===== config.mk =====
export PLATFORM = asap7
export DESIGN_NAME = multibank_pingpong_buffer
export DESIGN_NICKNAME = d
export VERILOG_FILES = /design/src/rtl/multibank_pingpong_buffer.sv
export SDC_FILE = /design/constraint.sdc
export NUM_CORES = 1
export LEC_CHECK = 0
export ABC_CLOCK_PERIOD_IN_PS = 570
export BUFFER_PORTS_ARGS = -buffer_cell BUFx2_ASAP7_75t_R
export CAP_MARGIN = 30
export CORE_UTILIZATION = 50
export CORNER = WC
export CTS_CLUSTER_SIZE = 24
export DETAILED_ROUTE_END_ITERATION = 7
export PLACE_DENSITY = 0.67
export REMOVE_ABC_BUFFERS = 1
export SETUP_SLACK_MARGIN = 30.0
export SYNTH_ARGS = -nofsm -noshare
export SYNTH_HDL_FRONTEND = slang
export SYNTH_SLANG_ARGS = --single-unit

===== constraint.sdc =====
# times in ps, capacitances in fF
create_clock -name clk -period 570 [get_ports clk]
set_input_delay 85.5 -clock clk [delete_from_list [all_inputs] [get_ports clk]]
set_output_delay 85.5 -clock clk [all_outputs]
set_load 10 [all_outputs]

===== src/rtl/multibank_pingpong_buffer.sv =====
// rtl/multibank_pingpong_buffer.sv - N-bank round-robin ping-pong tile buffer with replayable drain
module multibank_pingpong_buffer #(
    parameter int NUM_BANKS = 2,
    parameter int DEPTH     = 8,
    parameter int NUM_CH    = 2,
    parameter int DATA_W    = 16,
    parameter int REPLAY_W  = 4
) (
    input  logic                             clk,
    input  logic                             rst_n,
    input  logic                             in_valid,
    output logic                             in_ready,
    input  logic [NUM_CH*DATA_W-1:0]         in_data,
    input  logic                             in_last,
    input  logic [REPLAY_W-1:0]              cfg_replay,
    output logic                             out_valid,
    input  logic                             out_ready,
    output logic [NUM_CH*DATA_W-1:0]         out_data,
    output logic                             out_last,
    output logic                             out_bank_done,
    output logic [$clog2(NUM_BANKS)-1:0]     out_bank_idx,
    output logic [$clog2(NUM_BANKS)-1:0]     wr_bank_idx,
    output logic [$clog2(NUM_BANKS+1)-1:0]   full_cnt
);
    localparam int BW = $clog2(NUM_BANKS);
    localparam int CW = $clog2(NUM_BANKS + 1);
    localparam int AW = (DEPTH > 1) ? $clog2(DEPTH) : 1;
    localparam int LW = $clog2(DEPTH + 1);
    localparam int WW = NUM_CH * DATA_W;

    typedef enum logic [1:0] {
        BANK_EMPTY,
        BANK_FULL,
        BANK_DRAINING
    } bank_state_t;

    bank_state_t           bank_st     [NUM_BANKS];
    bank_state_t           bank_st_nxt [NUM_BANKS];
    logic [WW-1:0]         mem         [NUM_BANKS][DEPTH];
    logic [LW-1:0]         len         [NUM_BANKS];

    logic [BW-1:0]         wr_bank;
    logic [AW-1:0]         wr_addr;
    logic [BW-1:0]         rd_bank;
    logic [AW-1:0]         rd_addr;
    logic                  rd_busy;
    logic [REPLAY_W-1:0]   passes_left;

    logic                  wr_fire;
    logic                  wr_close;
    logic                  rd_start;
    logic [REPLAY_W-1:0]   cfg_passes;
    logic [REPLAY_W-1:0]   cur_passes;
    logic                  rd_is_last;
    logic                  rd_is_done;
    logic                  out_load;
    logic                  rd_free;

    function automatic logic [BW-1:0] next_bank(input logic [BW-1:0] b);
        return (b == BW'(NUM_BANKS - 1)) ? '0 : b + BW'(1);
    endfunction

    assign in_ready    = (bank_st[wr_bank] == BANK_EMPTY);
    assign wr_bank_idx = wr_bank;

    assign wr_fire    = in_valid && in_ready;
    assign wr_close   = wr_fire && ((wr_addr == AW'(DEPTH - 1)) || in_last);
    assign rd_start   = !rd_busy && (bank_st[rd_bank] == BANK_FULL);
    // A replay count of zero still drains the bank once
    assign cfg_passes = (cfg_replay == '0) ? REPLAY_W'(1) : cfg_replay;
    // On the starting edge passes_left is not loaded yet, so use the sampled config
    assign cur_passes = rd_busy ? passes_left : cfg_passes;
    assign rd_is_last = (LW'(rd_addr) == (len[rd_bank] - LW'(1)));
    assign rd_is_done = rd_is_last && (cur_passes == REPLAY_W'(1));
    assign out_load   = (rd_busy || rd_start) && (!out_valid || out_ready);
    assign rd_free    = out_load && rd_is_done;

    // Bank state next-state: writer closes its bank, reader claims and frees its bank
    always_comb begin
        for (int b = 0; b < NUM_BANKS; b++) begin
            bank_st_nxt[b] = bank_st[b];
        end
        if (wr_close) begin
            bank_st_nxt[wr_bank] = BANK_FULL;
        end
        if (rd_free) begin
            bank_st_nxt[rd_bank] = BANK_EMPTY;
        end else if (rd_start) begin
            bank_st_nxt[rd_bank] = BANK_DRAINING;
        end
    end

    // Bank state register
    always_ff @(posedge clk or negedge rst_n) begin
        if (!rst_n) begin
            for (int b = 0; b < NUM_BANKS; b++) begin
                bank_st[b] <= BANK_EMPTY;
            end
        end else begin
            for (int b = 0; b < NUM_BANKS; b++) begin
                bank_st[b] <= bank_st_nxt[b];
            end
        end
    end

    // Tile storage and per-bank length; length is only read once the bank is closed
    always_ff @(posedge clk) begin
        if (wr_fire) begin
            mem[wr_bank][wr_addr] <= in_data;
        end
        if (wr_close) begin
            len[wr_bank] <= LW'(wr_addr) + LW'(1);
        end
    end

    // Write pointer: advance address, roll to the next bank on close
    always_ff @(posedge clk or negedge rst_n) begin
        if (!rst_n) begin
            wr_bank <= '0;
            wr_addr <= '0;
        end else if (wr_fire) begin
            if (wr_close) begin
                wr_addr <= '0;
                wr_bank <= next_bank(wr_bank);
            end else begin
                wr_addr <= wr_addr + AW'(1);
            end
        end
    end

    // Read pointer and replay counter
    always_ff @(posedge clk or negedge rst_n) begin
        if (!rst_n) begin
            rd_busy     <= 1'b0;
            rd_bank     <= '0;
            rd_addr     <= '0;
            passes_left <= '0;
        end else if (out_load) begin
            if (rd_is_last) begin
                rd_addr     <= '0;
                passes_left <= cur_passes - REPLAY_W'(1);
            end else begin
                rd_addr     <= rd_addr + AW'(1);
                passes_left <= cur_passes;
            end
            if (rd_is_done) begin
                rd_busy <= 1'b0;
                rd_bank <= next_bank(rd_bank);
            end else begin
                rd_busy <= 1'b1;
            end
        end else if (rd_start) begin
            rd_busy     <= 1'b1;
            passes_left <= cfg_passes;
        end
    end

    // Output register: reload whenever empty or being consumed, hold under stall
    always_ff @(posedge clk or negedge rst_n) begin
        if (!rst_n) begin
            out_valid     <= 1'b0;
            out_data      <= '0;
            out_last      <= 1'b0;
            out_bank_done <= 1'b0;
            out_bank_idx  <= '0;
        end else if (out_load) begin
            out_valid     <= 1'b1;
            out_data      <= mem[rd_bank][rd_addr];
            out_last      <= rd_is_last;
            out_bank_done <= rd_is_done;
            out_bank_idx  <= rd_bank;
        end else if (out_ready) begin
            out_valid <= 1'b0;
        end
    end

    // Occupied-bank counter; a close and a free on the same edge cancel
    always_ff @(posedge clk or negedge rst_n) begin
        if (!rst_n) begin
            full_cnt <= '0;
        end else begin
            full_cnt <= full_cnt + CW'(wr_close) - CW'(rd_free);
        end
    end
endmodule


After elaboration in Yosys (flattened, before gate mapping)
Memories as Yosys holds them, arrays and structs flattened.
Cells that the tools add are included.
{"block": "totals", "regBits": 55, "ramBits": 520, "output_inout_bits": 40, "word_cells": 104, "memories": 2}
{"name": "mem", "depth": 2, "word_bits": 256, "read_ports": 1, "rd_ports_with_merged_regs": 0, "write_ports": 1, "line_no": "39", "rtl": "logic [WW-1:0] mem [NUM_BANKS][DEPTH];"}
{"name": "len", "depth": 2, "word_bits": 4, "read_ports": 1, "rd_ports_with_merged_regs": 0, "write_ports": 1, "line_no": "40", "rtl": "logic [LW-1:0] len [NUM_BANKS];"}
{"block": "op_classes", "n_addsub": 9, "magnitude_cmp": 7, "n_eq_ne": 4, "mux": 36, "n_bitwise": 12, "reduce_logical": 20}
{"cell": "$mux 256", "count": 1}
{"cell": "$bmux 32 s3", "count": 1}
{"cell": "$demux 32 s3", "count": 1}
{"cell": "$mux 32", "count": 3}
{"cell": "$mux 4", "count": 8}
{"cell": "$mux 2", "count": 8}
{"cell": "$mux 1", "count": 10}
{"cell": "$logic_and 1x1->1", "count": 9}
{"cell": "$ge 4x4->1 const B", "count": 2}
{"cell": "$not 3->4", "count": 2}
{"cell": "$sub 4x1->4 const B", "count": 2}
{"cell": "$add 3x1->3 const B", "count": 2}
{"cell": "$mux 3", "count": 2}
{"cell": "$add 3x1->4 const B", "count": 1}
{"cell": "$and 2x2->2", "count": 2}
{"cell": "$and 4x4->4", "count": 1}
{"cell": "$demux 2 s1", "count": 2}
{"cell": "$eq 3x4->1", "count": 1}
{"cell": "$eq 4x1->1 const B", "count": 1}
{"cell": "$ge 2x2->1 const B", "count": 2}
{"cell": "$logic_not 4->1", "count": 1}
{"cell": "$lt 2x1->1 const B", "count": 2}
{"cell": "$lt 4x1->1 const B", "count": 1}
{"cell": "$not 1->2", "count": 2}
{"cell": "other kinds (13)", "count": 21}

Logic depth before layout (Yosys ltp)
Gate-level depths: netlist (run 1).
{"block": "depth", "depth_word": 11, "ltp_mapped": 10}

Worst setup path after synthesis (run 1)
Ideal clock, no wire load.
{"block": "synth_timing", "kind": "register -> register", "startpoint": "register wr_bank, in the netlist wr_bank_idx", "endpoint": "memory mem[1][227] (netlist name)", "setup_time_ps": 28.3, "t_arrival_ps": 518.1, "t_required_ps": 541.7, "slack_ps": 23.6, "stages_incl_launch_ff": 11, "path_buffers": 3, "synth_period_minus_slack_ps": 546.4, "path_cell_list": "DFFASRHQNx1 > INVx1 > AO32x1 > BUFx3 > AND2x4 > NAND2x1 > OR4x1 > BUFx3 > BUFx4f > NAND2x1 > OA21x2"}
{"block": "synth_between", "elab_chain_len": 8}
{"item": "start: declaration", "line_no": "42", "rtl": "logic [BW-1:0] wr_bank;"}
{"item": "start signal: assignment", "line_no": "124", "rtl": "wr_bank <= next_bank(wr_bank);"}
{"item": "$not 1->2 (implied by the code)", "line_no": "63", "rtl": "assign in_ready = (bank_st[wr_bank] == BANK_EMPTY);"}
{"item": "$mux 2 (implied by the code) (3 in series)", "line_no": "63"}
{"item": "$logic_not 2->1", "line_no": "63"}
{"item": "named net in_ready", "line_no": "12", "rtl": "output logic in_ready,"}
{"item": "$logic_and 1x1->1", "line_no": "66", "rtl": "assign wr_fire = in_valid && in_ready;"}
{"item": "$mux 1", "line_no": "108", "rtl": "if (wr_fire) begin"}
{"item": "$mux 256 (implied by the code)", "line_no": "109", "rtl": "mem[wr_bank][wr_addr] <= in_data;"}
{"item": "end: declaration", "line_no": "39"}
The timed path passes the listed nets, and every way through them passes these cells. The select of a mux whose other input is x is not followed.

Worst setup path in the final report (run 1)
{"block": "layout_timing", "startpoint": "register wr_bank, in the netlist wr_bank_idx", "endpoint": "memory mem[1][112] (netlist name)"}
{"block": "layout_between", "elab_chain_len": 8}
{"item": "$not 1->2 (implied by the code)", "line_no": "63"}
{"item": "$mux 2 (implied by the code) (3 in series)", "line_no": "63"}
{"item": "$logic_not 2->1", "line_no": "63"}
{"item": "$logic_and 1x1->1", "line_no": "66"}
{"item": "$mux 1", "line_no": "108"}
{"item": "$mux 256 (implied by the code)", "line_no": "109"}
Several ways; a longest one is shown, not always the timed one. The select of a mux whose other input is x is not followed.

==> results of run 1 <==
[flip-flops by register name (all words and copies together) (netlist names)]
signal	cells
mem	512
wr_bank_idx	1
wr_addr	3
out_last	1
passes_left	4
out_bank_idx	1
out_data	32
rd_addr	3
bank_st	4
len	8
rd_busy	1
rd_bank	1
out_bank_done	1
out_valid	1
full_cnt	2
[placed cells by master, fill, tap and decap left out, drive strengths merged, types with 2 or more instances in the layout]
cell	Yosys	layout
NAND2	599	599
DFFHQN	520	520
OA21	336	336
AO21	300	300
NOR2	260	260
INV	255	259
BUF	264	243
OA211	194	194
DFFASRHQN	55	55
TIEHI	1	55
AND3	49	49
OR4	46	46
OR3	42	42
AO33	32	32
AND2	17	17
XNOR2	10	10
AO32	8	8
AOI21	7	7
OR2	5	5
AND4	5	5
AO22	5	5
OAI21	4	4
AOI22	3	3
AO31	2	2
[power by group]
part	total [mW]	switching (mW)	internal (mW)
clock	0.708	0.323	0.385
sequential	1.85	0.252	1.60
combinational	1.95	0.935	1.01
[layout make-up]
type | count | area, um2 | area share
tap | 256 | 7.46 | 0.0183
clock inverter | 4 | 0.365 | 0.000891
sequential | 575 | 172 | 0.422
timing repair buffer | 186 | 16.7 | 0.0409
tie | 55 | 2.41 | 0.00588
clock buffer | 57 | 13.6 | 0.0332
inverter | 255 | 11.2 | 0.0275
multi-input combinational | 1930 | 185 | 0.452
[logic make-up (layout without fill, tap and decap cells)]
| logic type | after synthesis | after routing |
|---|---|---|
| flops | 575 | 575 |
| buf+inv | 519 | 502 |
| xor+xnor | 11 | 11 |
| simple gates | 1024 | 1024 |
| other cells | 1 | 55 |
| compound gates | 895 | 895 |
[synth_stat cells, drive strengths merged (3+ instances only)]
cell type / count / share of area
NAND2: 599 / 0.13
AO21: 300 / 0.068
OR3: 42 / 0.0095
DFFHQN: 520 / 0.39
BUF: 264 / 0.052
AND3: 49 / 0.011
DFFASRHQN: 55 / 0.054
OAI21: 4 / 0.0012
XNOR2: 10 / 0.0041
AOI21: 7 / 0.0021
NOR2: 260 / 0.059
INV: 255 / 0.029
OR4: 46 / 0.012
OA211: 194 / 0.058
AO22: 5 / 0.0017
AO33: 32 / 0.012
AOI22: 3 / 0.0011
AO32: 8 / 0.0024
AND4: 5 / 0.0013
OR2: 5 / 0.0011
OA21: 336 / 0.088
AND2: 17 / 0.0041
[metal layers]
metal  wire [um]  up-vias  share of wire
M1             -     9959              -
M2          3400    14700           0.41
M3          3920     1333           0.48
M4           755      105          0.092
M5           174        0          0.021
M6             0        0              0
M7             0        -              0
[through the flow]
stage | worst slack, ps | instance area (um2) | TNS [ps]
after floorplan | -2182 | 371 | -319502
after global routing | 24.4 | 409 | 0
after CTS | 31.1 | 408 | 0
after global placement | 9.54 | 394 | 0
after detailed placement | 1.60 | 394 | 0
final | 33.5 | 409 | 0
[worst paths after layout]
check / to / slack (ps)
min in group asynchronous: out_data[14] / 12
setup / recovery: mem[1][112] / 33
hold / removal: passes_left[2] / 11
setup reg to reg: mem[1][112] / 33
hold reg to reg: out_last / 88
max in group asynchronous: rd_addr[1] / 397
[tightest hold or removal path, cell delays in order]
cell and delay, ps:
BUFx2 26, AO22x1 32, AO31x2 21
[what timing repair did]
action / CTS / global route
gates resized for setup: 0 / 24
hold endpoints to repair: 34 / 0
hold buffers: 2 / 0
setup buffers: 2 / 4
gates cloned: 0 / 2
pin swaps: 0 / 4
endpoints found under the setup margin: 34 / 159
==> results.tsv, run 1 <==
metric	value	unit
worstSetupPathType	reg -> reg	
crit_start	wr_bank_idx	
final_hold_viol_count	0	
critPathLaunchType	flop	
power	4.51	mW
holdWs	11.0	ps
cellLeakagePower	4870	nW
fin_crit_sh	0.941	
vias	26100	
die-area	892	um2
cp_top_family	simple AND/OR/NAND/NOR gates	
boundaryPins	81	
start_util	0.507	
use_m4	0.0176	
grt_max_degree	66	
drtPass1Iterations	4	
cp.depth	9	
rsz0062_at_grt	yes	
wl_per_cell	2.49	um
drive_gt1_frac	0.279	
first_global_vias	22800	
wirelength	8.25	mm
arrival	647	ps
globalRouteOverflowTotal	0	
holdCritStartpoint	cfg_replay[2]	
regToRegStartpoint	wr_bank_idx	
cp_slowest_cell	DFFASRHQNx1	
cts.htree.levels	2	
yosys.cell_types.count	36	
grt.total_usage	0.107	
synth-xor-area-share	0.00454	
fmax	1.86	GHz
status	finished, final reports clean	
gr-usage-m2	0.271	
drv_cap	0	
cts_buffer_depth	3	
fin_util	0.534	
io_buffer_count	80	
grt_pass1_wl	12.4	mm
cp_num_buf_inv	2	
r2r_cells	9	
fin_cells	3318	
async_flop_share	0.0957	
clk_pin_slew_worst_paths	22	ps
syn_inst	3025	
synth_compound_area_frac	0.237	
synth-simple-area-share	0.233	
fin_worst_skew	13.1	ps
synth_comb_area_leader	compound AO/OA/AOI/OAI gates	
ys_ff_latch	575	
slew_headroom	0.324	
synthAdderAreaFrac	0	
grtUsagem3	0.217	
ys.flop_type	DFFHQNx1	
yosys_warnings	1	
n_antenna_cell	0	
irDropWorstVdd	4.48	mV
ant_nets	0	
path_cells	AND2x2 -> AO32x1 -> AND2x4 -> NAND2x2 -> OR4x1 -> BUFx3 -> BUFx4 -> NAND2x1 -> OA21x2	
cpPeakStageDelay	95	ps
required	680	ps
cts_sinks	575	
cts_tree	built	
hpwl	4.95	mm
fp.dieW	29.9	um
cts_root_buf	BUFx8	
gp_congestion	0.552	
yosysSeqAreaShare	0.444	
viasPerCell	7.87	
area_growth	5.28	%
num-fill-cells	3867	
nets	3078	
worst_slew_pin_slew	216	ps
hold_depth	3	
clk_latency	133	ps
die_height	29.9	um
slew_violations	0	
setup.worst_path.end_class	flop	
period_needed	537	ps
crit_fanout	16	
cts_buffers	34	
drc	0	
drt_iter0_drc	569	
hold_class	in -> reg	
coreArea	766	um2
power.density	11000	nW/um2
grt-busiest-layer	M2	
setup_viol_count_final	0	
placedCellCount	3247	
syn_area	388	um2
synth_area_per_cell	0.128	um2
rows	102	
Power figures use the tool's default switching activity.
==> run 2, diff against run 1 <==
--- a/config.mk
+++ b/config.mk
@@ -5,7 +5,7 @@
 export SDC_FILE = /design/constraint.sdc
 export NUM_CORES = 1
 export LEC_CHECK = 0
-export ABC_CLOCK_PERIOD_IN_PS = 570
+export ABC_CLOCK_PERIOD_IN_PS = 630
 export BUFFER_PORTS_ARGS = -buffer_cell BUFx2_ASAP7_75t_R
 export CAP_MARGIN = 30
 export CORE_UTILIZATION = 50
==> constraint.sdc (replaced) <==
# times in ps, capacitances in fF
create_clock -name clk -period 630 [get_ports clk]
set_input_delay 94.5 -clock clk [delete_from_list [all_inputs] [get_ports clk]]
set_output_delay 94.5 -clock clk [all_outputs]
set_load 10 [all_outputs]
==> results.tsv, run 2 (synthesized netlist as in run 1, its figures left out) <==
metric	value	unit	change
status	finished, final reports clean		unchanged
fp.dieW	29.9	um	unchanged
wirelength	8.23	mm	was 8.25 mm
vias	25900		was 26,100
power	4.08	mW	was 4.51 mW
clk_latency	151	ps	was 133 ps
drc	0		unchanged
arrival	697	ps	was 647 ps
cts.htree.levels	1		was 2
n_antenna_cell	0		unchanged
cpPeakStageDelay	89	ps	was 95 ps
r2r_cells	8		was 9
wl_per_cell	2.50	um	was 2.49 um
drtPass1Iterations	4		unchanged
drt_iter0_drc	555		was 569
cts_setup_buffers	0		was 2
placedCellCount	3227		was 3,247
area_growth	4.68	%	was 5.28%
die_height	29.9	um	unchanged
cts_buffers	31		was 34
fin_util	0.531		was 0.534
viasPerCell	7.87		about the same
worstSetupPathType	reg -> reg		unchanged
power.switching	1.36	mW	was 1.51 mW
cts_sinks	575		unchanged
fin_worst_skew	18.1	ps	was 13.1 ps
crit_fanout	44		was 16
finish.instance_area	407	um2	was 409 um2
fin_crit_sh	0.899		was 0.941
slew_violations	0		unchanged
rows	102		unchanged
gp_congestion	0.556		was 0.552
first_global_vias	23000		was 22,800
holdWs	5.42	ps	was 11.0 ps
io_buffer_count	80		unchanged
rsz0062_at_grt	no		was yes
cts_buffer_depth	3		unchanged
seqPwrFrac	0.410		was 0.411
slew_headroom	0.322		was 0.324
start_util	0.507		unchanged
grt_max_degree	66		unchanged
setup.worst_path.end_class	flop		unchanged
ant_nets	0		unchanged
globalRouteOverflowTotal	0		unchanged
regMostFlops	mem		unchanged
hpwl	4.90	mm	was 4.95 mm
place_ws	83.8	ps	was 1.60 ps
num-fill-cells	3803		was 3,867
hold_class	in -> async		was in -> reg
setup_viol_count_final	0		unchanged
fin_tns_setup	0	ps	unchanged
internal_power	2.71	mW	was 2.99 mW
required	761	ps	was 680 ps
fin_cells	3290		was 3,318
die-area	892	um2	unchanged
drv_cap	0		unchanged
ctsResizeCount	0		unchanged
cts_tree	built		unchanged
cts_root_buf	BUFx8		unchanged
clk_pin_slew_worst_paths	27	ps	was 22 ps
pwr-share-comb	0.425		was 0.432
drive_gt1_frac	0.270		was 0.279
period_needed	566	ps	was 537 ps
clkPwrFrac	0.165		was 0.157
final_common_cell	NAND2x1		unchanged
worst_slack	63.7	ps	was 33.5 ps
grt.total_usage	0.108		was 0.107
boundaryPins	81		unchanged
place_area	392	um2	was 394 um2
nets	3051		was 3,078
cp_slowest_cell	OA211x2		was DFFASRHQNx1
largest_reg_flops	512		unchanged
final_hold_viol_count	0		unchanged
fmax	1.77	GHz	was 1.86 GHz
power.density	10000	nW/um2	was 11,000 nW/um2
critPathLaunchType	flop		unchanged
cellLeakagePower	4820	nW	was 4870 nW
worst_slew_pin_slew	217	ps	was 216 ps
final_cell_mix	NAND2x1, DFFHQNx1, OA21x2, AO21x1, NOR2x1		unchanged
grt_pass1_wl	12.5	mm	was 12.4 mm
p_sw_frac	0.334		was 0.335
largest_registers	mem (512), out_data (32), len (8)		unchanged
irDropWorstVdd	4.31	mV	was 4.48 mV
coreArea	766	um2	unchanged
path_cells	BUFx3 -> INVx6 -> BUFx5 -> OA211x2 -> OA21x2 -> OR4x1 -> AND3x1 -> AO21x1		was AND2x2 -> AO32x1 -> AND2x4 -> NAND2x2 -> OR4x1 -> BUFx3 -> BUFx4 -> NAND2x1 -> OA21x2
[run 2: cell count changes in the layout (fill, tap and decap cells not counted), sizes merged]
cell,delta
INV,+4
BUF,-32
[run 2: what timing repair did]
action / CTS / global route
hold buffers: 6 / 0
setup endpoints to repair: 0 / 0
hold endpoints to repair: 22 / 0
[run 2: path summary, 6_finish.rpt]
path,from,endpoint,slack (ps)
max reg2reg,rd_bank,out_data[15],64
min,rst_n,out_data[9],5
max,rd_bank,out_data[15],64
min in group clk,in_data[19],mem[0][51],9
min reg2reg,out_last,out_last,86
max in group asynchronous,rst_n,out_data[6],543
[run 2: layer usage]
| metal | global-route usage | wire length (um) | up-vias |
|---|---|---|---|
| M7 | 0 | 0 | - |
| M6 | 0 | 0 | 0 |
| M5 | 0.0155 | 152 | 2 |
| M4 | 0.0184 | 772 | 120 |
| M3 | 0.221 | 3920 | 1357 |
| M2 | 0.272 | 3380 | 14500 |
| M1 | - | - | 9904 |
[run 2: power by group through the flow]
stage	logic [mW]	registers, mW	clock network [mW]
2_1_floorplan	1.26	1.69	0
3_3_place_gp	1.71	1.70	0
3_5_place_dp	1.73	1.71	0
4_1_cts	1.74	1.67	0.677
5_1_grt	1.82	1.69	0.703
6_report	1.74	1.67	0.673
[run 2: area by class of cell]
class | instances | area, um2 | share of cell area
multi-input combinational | 1930 | 184 | 0.454
sequential | 575 | 172 | 0.424
timing repair buffer | 162 | 14.0 | 0.0343
clock buffer | 49 | 13.9 | 0.0342
inverter | 255 | 11.2 | 0.0276
tap | 256 | 7.46 | 0.0184
tie | 55 | 2.41 | 0.00592
clock inverter | 8 | 0.700 | 0.00172
[run 2: worst max-delay path: cells and delay by family, from the launching register on]
kind / cells / cell delay, ps
simple gates: 2 / 80
flops: 1 / 83
buf+inv: 3 / 194
compound gates: 3 / 160
==> run 3, diff against run 2 <==
--- a/config.mk
+++ b/config.mk
@@ -6,7 +6,7 @@
 export NUM_CORES = 1
 export LEC_CHECK = 0
 export ABC_CLOCK_PERIOD_IN_PS = 630
-export BUFFER_PORTS_ARGS = -buffer_cell BUFx2_ASAP7_75t_R
+export BUFFER_PORTS_ARGS = -buffer_cell BUFx4_ASAP7_75t_R
 export CAP_MARGIN = 30
 export CORE_UTILIZATION = 50
 export CORNER = WC
==> results.tsv, run 3 (synthesized netlist as in run 1, its figures left out) <==
metric	value	unit	change
status	finished, final reports clean		unchanged
grt_max_degree	57		was 66
vias	25700		was 25,900
boundaryPins	81		unchanged
setup.worst_path.end_class	flop		unchanged
grt_pass1_wl	12.5	mm	about the same
path_cells	BUFx3 -> NOR2x1 -> AO32x1 -> OA21x2 -> BUFx2 -> AND3x1 -> AO21x1		was BUFx3 -> INVx6 -> BUFx5 -> OA211x2 -> OA21x2 -> OR4x1 -> AND3x1 -> AO21x1
fin_util	0.535		was 0.531
power	4.11	mW	was 4.08 mW
start_util	0.507		unchanged
final_common_cell	NAND2x1		unchanged
fin_tns_setup	0	ps	unchanged
required	725	ps	was 761 ps
cts_setup_buffers	0		unchanged
place_area	395	um2	was 392 um2
worst_slack	48.6	ps	was 63.7 ps
gp_congestion	0.558		was 0.556
largest_registers	mem (512), out_data (32), len (8)		unchanged
final_hold_viol_count	0		unchanged
cts_hold_buffers	1		was 6
period_needed	581	ps	was 566 ps
cts_tree	built		unchanged
fmax	1.72	GHz	was 1.77 GHz
drt_iter0_drc	534		was 555
rsz0062_at_grt	no		unchanged
finish.instance_area	410	um2	was 407 um2
ctsResizeCount	0		unchanged
regMostFlops	mem		unchanged
largest_reg_flops	512		unchanged
nets	3062		was 3,051
wl_per_cell	2.49	um	was 2.50 um
coreArea	766	um2	unchanged
drc	0		unchanged
holdWs	9.13	ps	was 5.42 ps
cp_top_family	buffers and inverters		unchanged
drv_cap	0		unchanged
worst_slew_pin_slew	223	ps	was 217 ps
arrival	676	ps	was 697 ps
hpwl	4.97	mm	was 4.90 mm
cts_root_buf	BUFx8		unchanged
n_antenna_cell	0		unchanged
cts_buffer_depth	3		unchanged
fin_cells	3303		was 3,290
fin_crit_sh	0.923		was 0.899
die_height	29.9	um	unchanged
worstSetupPathType	reg -> reg		unchanged
cts_sinks	575		unchanged
cpPeakStageDelay	143	ps	was 89 ps
die-area	892	um2	unchanged
fp.dieW	29.9	um	unchanged
power.density	10000	nW/um2	about the same
fin_worst_skew	13.7	ps	was 18.1 ps
hold_class	in -> async		unchanged
crit_fanout	22		was 44
first_global_vias	22800		was 23,000
num-fill-cells	3897		was 3,803
cp_slowest_cell	DFFASRHQNx1		was OA211x2
rows	102		unchanged
cp_num_buf_inv	2		was 3
placedCellCount	3240		was 3,227
clk_pin_slew_worst_paths	24	ps	was 27 ps
ant_nets	0		unchanged
cts.htree.levels	2		was 1
grt.total_usage	0.108		about the same
irDropWorstVdd	3.45	mV	was 4.31 mV
area_growth	5.57	%	was 4.68%
cellLeakagePower	4890	nW	was 4820 nW
viasPerCell	7.78		was 7.87
wirelength	8.21	mm	was 8.23 mm
io_buffer_count	80		unchanged
clk_latency	135	ps	was 151 ps
setup_viol_count_final	0		unchanged
place_ws	65.0	ps	was 83.8 ps
final_cell_mix	NAND2x1, DFFHQNx1, OA21x2, AO21x1, NOR2x1		unchanged
drtPass1Iterations	4		unchanged
critPathLaunchType	flop		unchanged
slew_headroom	0.305		was 0.322
cts_buffers	34		was 31
slew_violations	0		unchanged
globalRouteOverflowTotal	0		unchanged
drive_gt1_frac	0.273		was 0.270
## run 3: changes by cell type in the layout (fill, tap and decap cells not counted), sizes merged
| cell | change |
|---|---|
| BUF | +14 |
| INV | -2 |
| CKINVDC | +1 |
## run 3: final cells by class
| cell class | count | area, um2 | share of cell area |
|---|---|---|---|
| flip-flops and latches | 575 | 172 | 0.421 |
| multi-input cells | 1930 | 184 | 0.450 |
| repair buffers | 170 | 17.0 | 0.0415 |
| clock buffers | 55 | 14.1 | 0.0343 |
| clock inverters | 7 | 0.977 | 0.00238 |
| tie cells | 55 | 2.41 | 0.00587 |
| inverters | 255 | 11.2 | 0.0274 |
| well taps | 256 | 7.46 | 0.0182 |
## run 3: routing by layer
layer	vias to the layer above	track usage	wire [um]
M1	9928	-	-
M2	14300	0.273	3360
M3	1360	0.220	3930
M4	110	0.0182	764
M5	0	0.0165	157
M6	0	0	0
M7	-	0	0
## run 3: worst paths after layout
kind / startpoint / endpoint / slack (ps) / cells after the start
worst max-delay path: rd_bank / out_data[6] / 49 / 7
worst min register to register: out_last / out_last / 86 / 1
worst min-delay path: rst_n / out_data[26] / 9 / 2
worst max register to register: rd_bank / out_data[6] / 49 / 7
max in group asynchronous: rst_n / out_data[15] / 470 / 3
min in group clk: in_last / wr_addr[1] / 12 / 3
## run 3: power breakdown
part	total, mW	internal (mW)	switching (mW)	leakage (nW)
Sequential	1.67	1.45	0.227	1870
Combinational	1.76	0.919	0.839	2710
Clock	0.672	0.371	0.301	314
## run 3: worst register-to-register path: stages (launching register included)
cell	delay, ps
DFFASRHQNx1	143
BUFx3	70
NOR2x1	22
AO32x1	55
OA21x2	45
BUFx2	101
AND3x1	81
AO21x1	26
